**src/rtl/stopwatch_ctrl.sv**
```systemverilog
// rtl/stopwatch_ctrl.sv - tenths-of-a-second BCD stopwatch (00.0-59.9) fed by a 10 Hz tick; optional wrap via STOPWATCH_WRAP_EN
module stopwatch_ctrl #(
  parameter int SYNC_STAGES = 2
) (
  input  logic       clk,
  input  logic       rst,
  input  logic       slow_clk,
  input  logic       start_stop,
  input  logic       clear,
  output logic [2:0] sec_tens,
  output logic [3:0] sec_ones,
  output logic [3:0] tenths,
  output logic       running,
  output logic       at_max
);

  typedef enum logic [1:0] {IDLE, RUN, PAUSE} state_t;

  logic [SYNC_STAGES-1:0] sync_q, sync_d;
  logic                   edge_q, edge_d;
  logic                   tick;
  state_t                 state_q, state_d;
  logic [2:0]             tens_q, tens_d;
  logic [3:0]             ones_q, ones_d;
  logic [3:0]             tenths_q, tenths_d;
  logic                   running_q, running_d;
  logic                   at_max_q, at_max_d;
  logic                   count_max;

  // Synchronize slow_clk as data and detect its rising edge.
  always_comb begin
    sync_d = {sync_q[SYNC_STAGES-2:0], slow_clk};
    edge_d = sync_q[SYNC_STAGES-1];
    tick   = sync_q[SYNC_STAGES-1] & ~edge_q;
  end

  assign count_max = (tens_q == 3'd5) && (ones_q == 4'd9) && (tenths_q == 4'd9);

  // Next state and next count; clear overrides everything, ticks outside RUN are dropped.
  always_comb begin
    state_d  = state_q;
    tens_d   = tens_q;
    ones_d   = ones_q;
    tenths_d = tenths_q;
    if (clear) begin
      state_d  = IDLE;
      tens_d   = 3'd0;
      ones_d   = 4'd0;
      tenths_d = 4'd0;
    end else begin
      case (state_q)
        IDLE: begin
          if (start_stop) state_d = RUN;
        end
        RUN: begin
          if (tick) begin
            if (count_max) begin
`ifdef STOPWATCH_WRAP_EN
              tens_d   = 3'd0;
              ones_d   = 4'd0;
              tenths_d = 4'd0;
`else
              state_d  = PAUSE;
`endif
            end else if (tenths_q == 4'd9) begin
              tenths_d = 4'd0;
              if (ones_q == 4'd9) begin
                ones_d = 4'd0;
                tens_d = tens_q + 3'd1;
              end else begin
                ones_d = ones_q + 4'd1;
              end
            end else begin
              tenths_d = tenths_q + 4'd1;
            end
          end
          if (start_stop) state_d = PAUSE;
        end
        PAUSE: begin
`ifdef STOPWATCH_WRAP_EN
          if (start_stop) state_d = RUN;
`else
          // A count held at 59.9 stays frozen until clear.
          if (start_stop && !count_max) state_d = RUN;
`endif
        end
        default: state_d = IDLE;
      endcase
    end
    running_d = (state_d == RUN);
    at_max_d  = (tens_d == 3'd5) && (ones_d == 4'd9) && (tenths_d == 4'd9);
  end

  // All state and outputs registered; reset clears them immediately.
  always_ff @(posedge clk or posedge rst) begin
    if (rst) begin
      sync_q    <= '0;
      edge_q    <= 1'b0;
      state_q   <= IDLE;
      tens_q    <= 3'd0;
      ones_q    <= 4'd0;
      tenths_q  <= 4'd0;
      running_q <= 1'b0;
      at_max_q  <= 1'b0;
    end else begin
      sync_q    <= sync_d;
      edge_q    <= edge_d;
      state_q   <= state_d;
      tens_q    <= tens_d;
      ones_q    <= ones_d;
      tenths_q  <= tenths_d;
      running_q <= running_d;
      at_max_q  <= at_max_d;
    end
  end

  assign sec_tens = tens_q;
  assign sec_ones = ones_q;
  assign tenths   = tenths_q;
  assign running  = running_q;
  assign at_max   = at_max_q;

endmodule

```
**config.mk**
```make
export PLATFORM = ihp-sg13g2
export DESIGN_NAME = stopwatch_ctrl
export DESIGN_NICKNAME = d
export VERILOG_FILES = /design/src/rtl/stopwatch_ctrl.sv
export SDC_FILE = /design/constraint.sdc
export NUM_CORES = 1
export LEC_CHECK = 0
export BUFFER_PORTS_ARGS = -buffer_cell sg13g2_buf_2
export CORE_AREA = 18 18 81 84
export CTS_CLUSTER_DIAMETER = 60
export DETAILED_ROUTE_END_ITERATION = 16
export DIE_AREA = 0 0 99 102
export GPL_TIMING_DRIVEN = 1
export PLACE_DENSITY = 0.66
export SYNTH_ARGS = -nofsm -noshare
export SYNTH_HDL_FRONTEND = slang
export SYNTH_SLANG_ARGS = --single-unit
```
**constraint.sdc**
```tcl
create_clock -name clk -period 1.8 [get_ports clk]
set_clock_uncertainty 0.2 [all_clocks]
set_input_delay 0 -clock clk [delete_from_list [all_inputs] [get_ports clk]]
set_output_delay 0 -clock clk [all_outputs]
set_load 0.01 [all_outputs]
```
### Word level (Yosys, flattened, before mapping)

Index checks and enable logic that the tools add are counted.

| operators by class | value |
|---|---|
| add/subtract/negate cells | 3 |
| equal/unequal tests | 9 |
| mux-type cells | 24 |
| bitwise operators | 2 |
| reduce and logical (&&, ||, !) cells | 7 |

Operator list:

| cell | count |
|---|---|
| two-way mux 4 bit | 11 |
| two-way mux 3 bit | 6 |
| == test 4 bit, second input constant | 4 |
| two-way mux 2 bit | 6 |
| adder 4 x 1 -> 4 bit, second input constant | 2 |
| == test 3 bit, second input constant | 2 |
| one-hot mux 2 bit (3 select lines) | 1 |
| logical AND 1 bit | 5 |
| == test 2 x 1 -> 1 bit, second input constant | 2 |
| adder 3 x 1 -> 3 bit, second input constant | 1 |
| == test 2 bit, second input constant | 1 |
| logical NOT 2 bit | 1 |
| AND 1 bit | 1 |
| logical NOT 1 bit | 1 |
| inverter 1 bit | 1 |

| word-level totals | value |
|---|---|
| output and inout bits | 13 |
| flip-flop bits (word level) | 18 |
| input port bits | 5 |
| logic and storage cells | 53 |

### Depth between registers and ports, before layout

Gate-level depths: netlist (run 1).

| logic depth | value |
|---|---|
| depth in word-level cells | 10 |
| depth in mapped cells | 6 |
| mapped depth without buffers | 6 |

### Worst setup path before layout (run 1)

Ideal clock, no wire load.

| path | value |
|---|---|
| path type | reg-to-reg |
| start | reg running (netlist name) |
| end | reg at_max_q (netlist: at_max) |
| slack | 0.309 ns |
| buffers on the path | 0 |
| arrival | 1.171 ns |
| library setup time | 0.120 ns |
| cell stages (with the launch flop) | 7 |
| required time | 1.480 ns |
| clock period less this slack | 1.491 ns |
| cell sequence | dfrbpq_1 nor2b_2 and4_2 and2_2 mux2_1 nor4_2 and4_1 |

RTL lines:

| element | line | text |
|---|---|---|
| end signal, assigned | 113 | `at_max_q <= at_max_d;` |
| end, declared | 27 | `logic at_max_q, at_max_d;` |

==> results of run 1 <==
## metal layers
layer   track usage  vias to the layer above
Metal3       0.0669                       18
Metal5            0                        -
Metal4            0                        0
Metal2        0.124                      360
Metal1            -                      424
## registers in the layout, summed over array words and instances, names as in the netlist
name	flops
edge_q	1
sec_ones	4
tenths	4
running	1
sec_tens	3
state_q	1
sync_q	2
at_max	1
## cell families after synthesis
kind of cell | Yosys count | synth area share
compound gates | 15 | 0.0861
buf+inv | 5 | 0.0266
flops | 17 | 0.488
simple gates | 57 | 0.346
mux | 1 | 0.0106
xor+xnor | 5 | 0.0426
## cells in the mapped netlist, drive strengths merged (3+ instances only)
cell / number
a21oi: 5
and2: 3
dfrbpq: 17
inv: 4
nand2: 5
nand2b: 3
nand3: 7
nand3b: 3
nand4: 3
nor2: 10
nor2b: 12
nor3: 3
o21ai: 6
xor2: 3
## layout make-up
| type | count | area, um^2 |
|---|---|---|
| fillers | 260 | 2010 |
| clock inverters | 3 | 16.3 |
| clock buffers | 5 | 45.4 |
| repair buffers | 25 | 258 |
| flip-flops and latches | 17 | 833 |
| multi-input cells | 78 | 827 |
| inverters | 4 | 21.8 |
## worst max-delay path, cell delays in order, from the launching register on
cell	delay, ps
dfrbpq_1	240
nor2b_2	150
and4_2	240
and2_2	150
mux2_1	180
nor4_2	140
and4_1	170
## worst min-delay path by stage
stage,depth (start not counted),end,slack [ps],start
3_5_place_dp,1,sync_q[0],-110,slow_clk
2_1_floorplan,0,sync_q[0],-170,slow_clk
5_1_grt,0,sync_q[1],8,sync_q[0]
6_report,0,sync_q[1],1,sync_q[0]
3_3_place_gp,1,sync_q[0],-110,slow_clk
4_1_cts,0,sync_q[1],2,sync_q[0]
## power by group through the flow
| stage | clock [W] | sequential (W) | combinational (W) |
|---|---|---|---|
| floorplan | 0 | 0.000527 | 0.0000239 |
| global placement | 0 | 0.000527 | 0.0000350 |
| detailed placement | 0 | 0.000527 | 0.0000351 |
| CTS | 0.000154 | 0.000519 | 0.0000433 |
| global route | 0.000174 | 0.000518 | 0.0000474 |
| finish | 0.000152 | 0.000519 | 0.0000433 |
## timing repair
item	4_1_cts	5_1_grt
resized for setup	0	0
setup endpoints to repair	0	0
hold buffers	5	0
hold endpoints to repair	11	0
## through the flow
stage | instances | total power, W | setup WS (ps) | cell area (um^2)
detailed placement | 119 | 0.000562 | 266 | 1860
CTS | 132 | 0.000716 | 232 | 2000
floorplan | 100 | 0.000551 | 309 | 1710
global placement | 119 | 0.000562 | 289 | 1860
global route | 132 | 0.000740 | 133 | 2000
finish | 132 | 0.000714 | 221 | 2000
==> flow_metrics.env, run 1 <==
export IMPL_grt_first_pass_wirelength_mm=4.95
export IMPL_ir_drop_v=0.00171
export IMPL_critPathRequiredTime_ps=1680
export IMPL_io_pins=18
export IMPL_hold_path_class="register to register"
export IMPL_wl_metal4_um=102
export IMPL_cp_startpoint="running"
export IMPL_grt_overflow=0
export IMPL_seq_area_frac_synth=0.488
export IMPL_reg2reg_slack_ps=220
export IMPL_cts_buffers=5
export IMPL_worst_setup_path_type="register to register"
export IMPL_root_buffer="buf_2"
export IMPL_synth_cell_types=29
export IMPL_rr_endpoint="at_max"
export IMPL_portBuffers=17
export IMPL_insertion_delay_ps=200
export IMPL_p_seq_frac=0.727
export IMPL_postCtsSetupBuffers=0
export IMPL_mostFrequentLayoutCell="buf_2"
export IMPL_synthToLayoutAreaGrowth_pct=17.3
export IMPL_crit_end="at_max"
export IMPL_drt_iter0_drc=100
export IMPL_metal2_length_mm=1.61
export IMPL_fp_dieW_um=99
export IMPL_r2r_start="running"
export IMPL_cts_tree="built"
export IMPL_end_kind="register"
export IMPL_post_route_util=0.499
export IMPL_die_area_um2=10100
export IMPL_drt_wl_total_mm=3.01
export IMPL_start_util=0.425
export IMPL_grt_max_degree=9
export IMPL_tns_ps=0
export IMPL_routed_top_layer="Metal4"
export IMPL_postRouteAntennaNets=0
export IMPL_swShare=0.164
export IMPL_place_gp_congestion=0.472
export IMPL_status="complete, no violations"
export IMPL_p_leak_nw=129
export IMPL_p_per_area_nw_per_um2=357
export IMPL_layout_common_cells="buf_2, dfrbpq_1, nor2_1"
export IMPL_crit_path_start_kind="register"
export IMPL_cts_max_level=2
export IMPL_remaining_drc_errors=0
export IMPL_rows=17
export IMPL_hpwlAfterDp_mm=2.27
export IMPL_grt_setup_unrepaired="no"
export IMPL_p_sw_w=0.000117
export IMPL_clockBufferDepth=2
export IMPL_hold_violations=0
export IMPL_syn_inst=100
export IMPL_layout_nets=136
export IMPL_wl_metal3_mm=1.30
export IMPL_synth_warnings=1
export IMPL_core_area_um2=4010
export IMPL_holdWs_ps=1.08
export IMPL_antenna_cells=0
export IMPL_p_comb_frac=0.061
export IMPL_min_period_ps=1580
export IMPL_setup_viol=0
export IMPL_pwr_share_clk=0.212
export IMPL_worst_pin_slew_ps=234
export IMPL_avgSynthCellArea_um2=17.1
export IMPL_p_int_w=0.000596
export IMPL_clk_pin_slew_worst_paths_ps=60
export IMPL_maxCapViolCount=0
export IMPL_avgRoutedWirePerCell_um=22.8
export IMPL_die_h_um=102
export IMPL_vias=802
export IMPL_synth_area_top_cells="dfrbpq_1, nor2b_2, nor2_1"
export IMPL_nWellTaps=0
export IMPL_synth_top_area_frac=0.488
export IMPL_grt_pass1_vias=810
export IMPL_grt_total_usage=0.0462
export IMPL_drt_pass1_iter_count=4
export IMPL_viasPerCell=6.08
export IMPL_ys_seq_elements=17
export IMPL_syn_nets=105
export IMPL_final_max_slew_viol_count=0
export IMPL_synth_top_area_cell="dfrbpq_1"
export IMPL_synth_area_um2=1710
export IMPL_ff2ff_path_depth=6
export IMPL_cp_arrival_ps=1450
export IMPL_antenna_found_initial=0
export IMPL_drv_fanout=0
export IMPL_period_share=0.877
export IMPL_relSlewSlack=0.907
export IMPL_drive_gt1_frac=0.258
export IMPL_cts_sinks=17
export IMPL_crit_fanout=6
export IMPL_synthFlopType="dfrbpq_1"
export IMPL_max_freq_mhz=633
No activity file was read; power rests on OpenSTA's default activity.
==> inputs of run 2 (changes only) <==
==> constraint.sdc (replaced) <==
create_clock -name clk -period 1.9 [get_ports clk]
set_clock_uncertainty 0.2 [all_clocks]
set_input_delay 0 -clock clk [delete_from_list [all_inputs] [get_ports clk]]
set_output_delay 0 -clock clk [all_outputs]
set_load 0.01 [all_outputs]
==> flow_metrics.env, run 2 (same netlist as run 1, synthesis figures left out) <==
export IMPL_relSlewSlack=0.907
export IMPL_setup_viol=0
export IMPL_synthToLayoutAreaGrowth_pct=17.3
export IMPL_p_per_area_nw_per_um2=337
export IMPL_stdcell_area_um2=2000
export IMPL_fillers=257
export IMPL_insertion_delay_ps=200
export IMPL_total_power_w=0.000675
export IMPL_cp_arrival_ps=1460
export IMPL_min_period_ps=1580
export IMPL_viasPerCell=6.11
export IMPL_status="complete, no violations"
export IMPL_maxCapViolCount=0
export IMPL_drt_wl_total_mm=3.08
export IMPL_grt_setup_unrepaired="no"
export IMPL_clockBufferDepth=2
export IMPL_final_max_slew_viol_count=0
export IMPL_end_kind="register"
export IMPL_postRouteAntennaNets=0
export IMPL_cts_repair_resized=0
export IMPL_antenna_found_initial=0
export IMPL_wl_metal4_um=35
export IMPL_layout_common_cells="buf_2, dfrbpq_1, nor2_1"
export IMPL_remaining_drc_errors=0
export IMPL_crit_path_start_kind="register"
export IMPL_grt_first_pass_wirelength_mm=5.04
export IMPL_drv_fanout=0
export IMPL_avgRoutedWirePerCell_um=23.3
export IMPL_antenna_cells=0
export IMPL_worst_pin_slew_ps=233
export IMPL_cts_max_level=2
export IMPL_drt_iter0_drc=108
export IMPL_portBuffers=17
export IMPL_p_leak_nw=131
export IMPL_fp_dieW_um=99
export IMPL_cts_tree="built"
export IMPL_crit_fanout=6
export IMPL_root_buffer="buf_2"
export IMPL_period_share=0.832
export IMPL_hold_violations=0
export IMPL_drt_pass1_iter_count=4
export IMPL_place_gp_congestion=0.472
export IMPL_hold_path_class="register to register"
export IMPL_grt_pass1_vias=802
export IMPL_grt_overflow=0
export IMPL_grt_total_usage=0.0467
export IMPL_mostFrequentLayoutCell="buf_2"
export IMPL_max_freq_mhz=632
export IMPL_clk_pin_slew_worst_paths_ps=60
export IMPL_vias=806
export IMPL_die_area_um2=10100
export IMPL_metal2_length_mm=1.75
export IMPL_rows=17
export IMPL_nWellTaps=0
export IMPL_core_area_um2=4010
export IMPL_io_pins=18
export IMPL_place_area_um2=1860
export IMPL_die_h_um=102
export IMPL_drive_gt1_frac=0.258
export IMPL_cts_sinks=17
export IMPL_routed_top_layer="Metal4"
export IMPL_hpwlAfterDp_mm=2.27
export IMPL_worst_setup_path_type="register to register"
export IMPL_cts_buffers=5
export IMPL_tns_ps=0
export IMPL_grt_max_degree=9
export IMPL_wl_metal3_mm=1.30
export IMPL_critPathRequiredTime_ps=1770
export IMPL_ir_drop_v=0.00159
export IMPL_layout_nets=136
export IMPL_start_util=0.425
run 2: cell counts in the layout (fill, tap and decap cells not counted):
No cell type changed its count.
run 2: what timing repair did:
item	CTS	global route
endpoints found under the hold margin	11	0
hold buffers	5	0
setup buffers	0	0
run 2: critical path, cell delays in order, from the launching register on:
cell and delay, ps:
dfrbpq_1 240, nor2b_2 150, and4_2 240, and2_2 140, mux2_1 180, nor4_2 140, and4_1 170
run 2: final timing paths:
path	slack, ps	cells past startpoint	to	start
hold / removal	0.5	0	sync_q[1]	sync_q[0]
setup reg to reg	320	6	at_max	running
setup / recovery	320	6	at_max	running
hold reg to reg	0.5	0	sync_q[1]	sync_q[0]
min in group asynchronous	190	3	sync_q[0]	rst
max in group asynchronous	1010	4	tenths[2]	rst
run 2: cell type report:
| class | instances | area, um^2 | area share |
|---|---|---|---|
| Inverter | 4 | 21.8 | 0.0109 |
| Multi-Input combinational cell | 78 | 827 | 0.413 |
| Clock inverter | 3 | 16.3 | 0.00816 |
| Clock buffer | 5 | 45.4 | 0.0227 |
| Sequential cell | 17 | 833 | 0.416 |
| Timing Repair Buffer | 25 | 258 | 0.129 |
run 2: power breakdown:
group | switching [W] | internal, W
combinational | 0.0000203 | 0.0000210
clock | 0.0000852 | 0.0000570
sequential | 0.00000448 | 0.000487
total | 0.000110 | 0.000565
run 2: metrics by stage:
stage	util	hold WS (ps)	setup WS, ps	std cells
3_5_place_dp	0.463	-108	366	119
4_1_cts	0.499	2.22	333	132
3_3_place_gp	0.463	-109	389	119
5_1_grt	0.499	7.92	207	132
6_report	0.499	0.456	319	132
2_1_floorplan	-	-168	409	100
run 2: layer usage:
metal / vias up / global-route usage
Metal1: 427 / -
Metal2: 369 / 0.123
Metal3: 10 / 0.0691
Metal4: 0 / 0
Metal5: - / 0
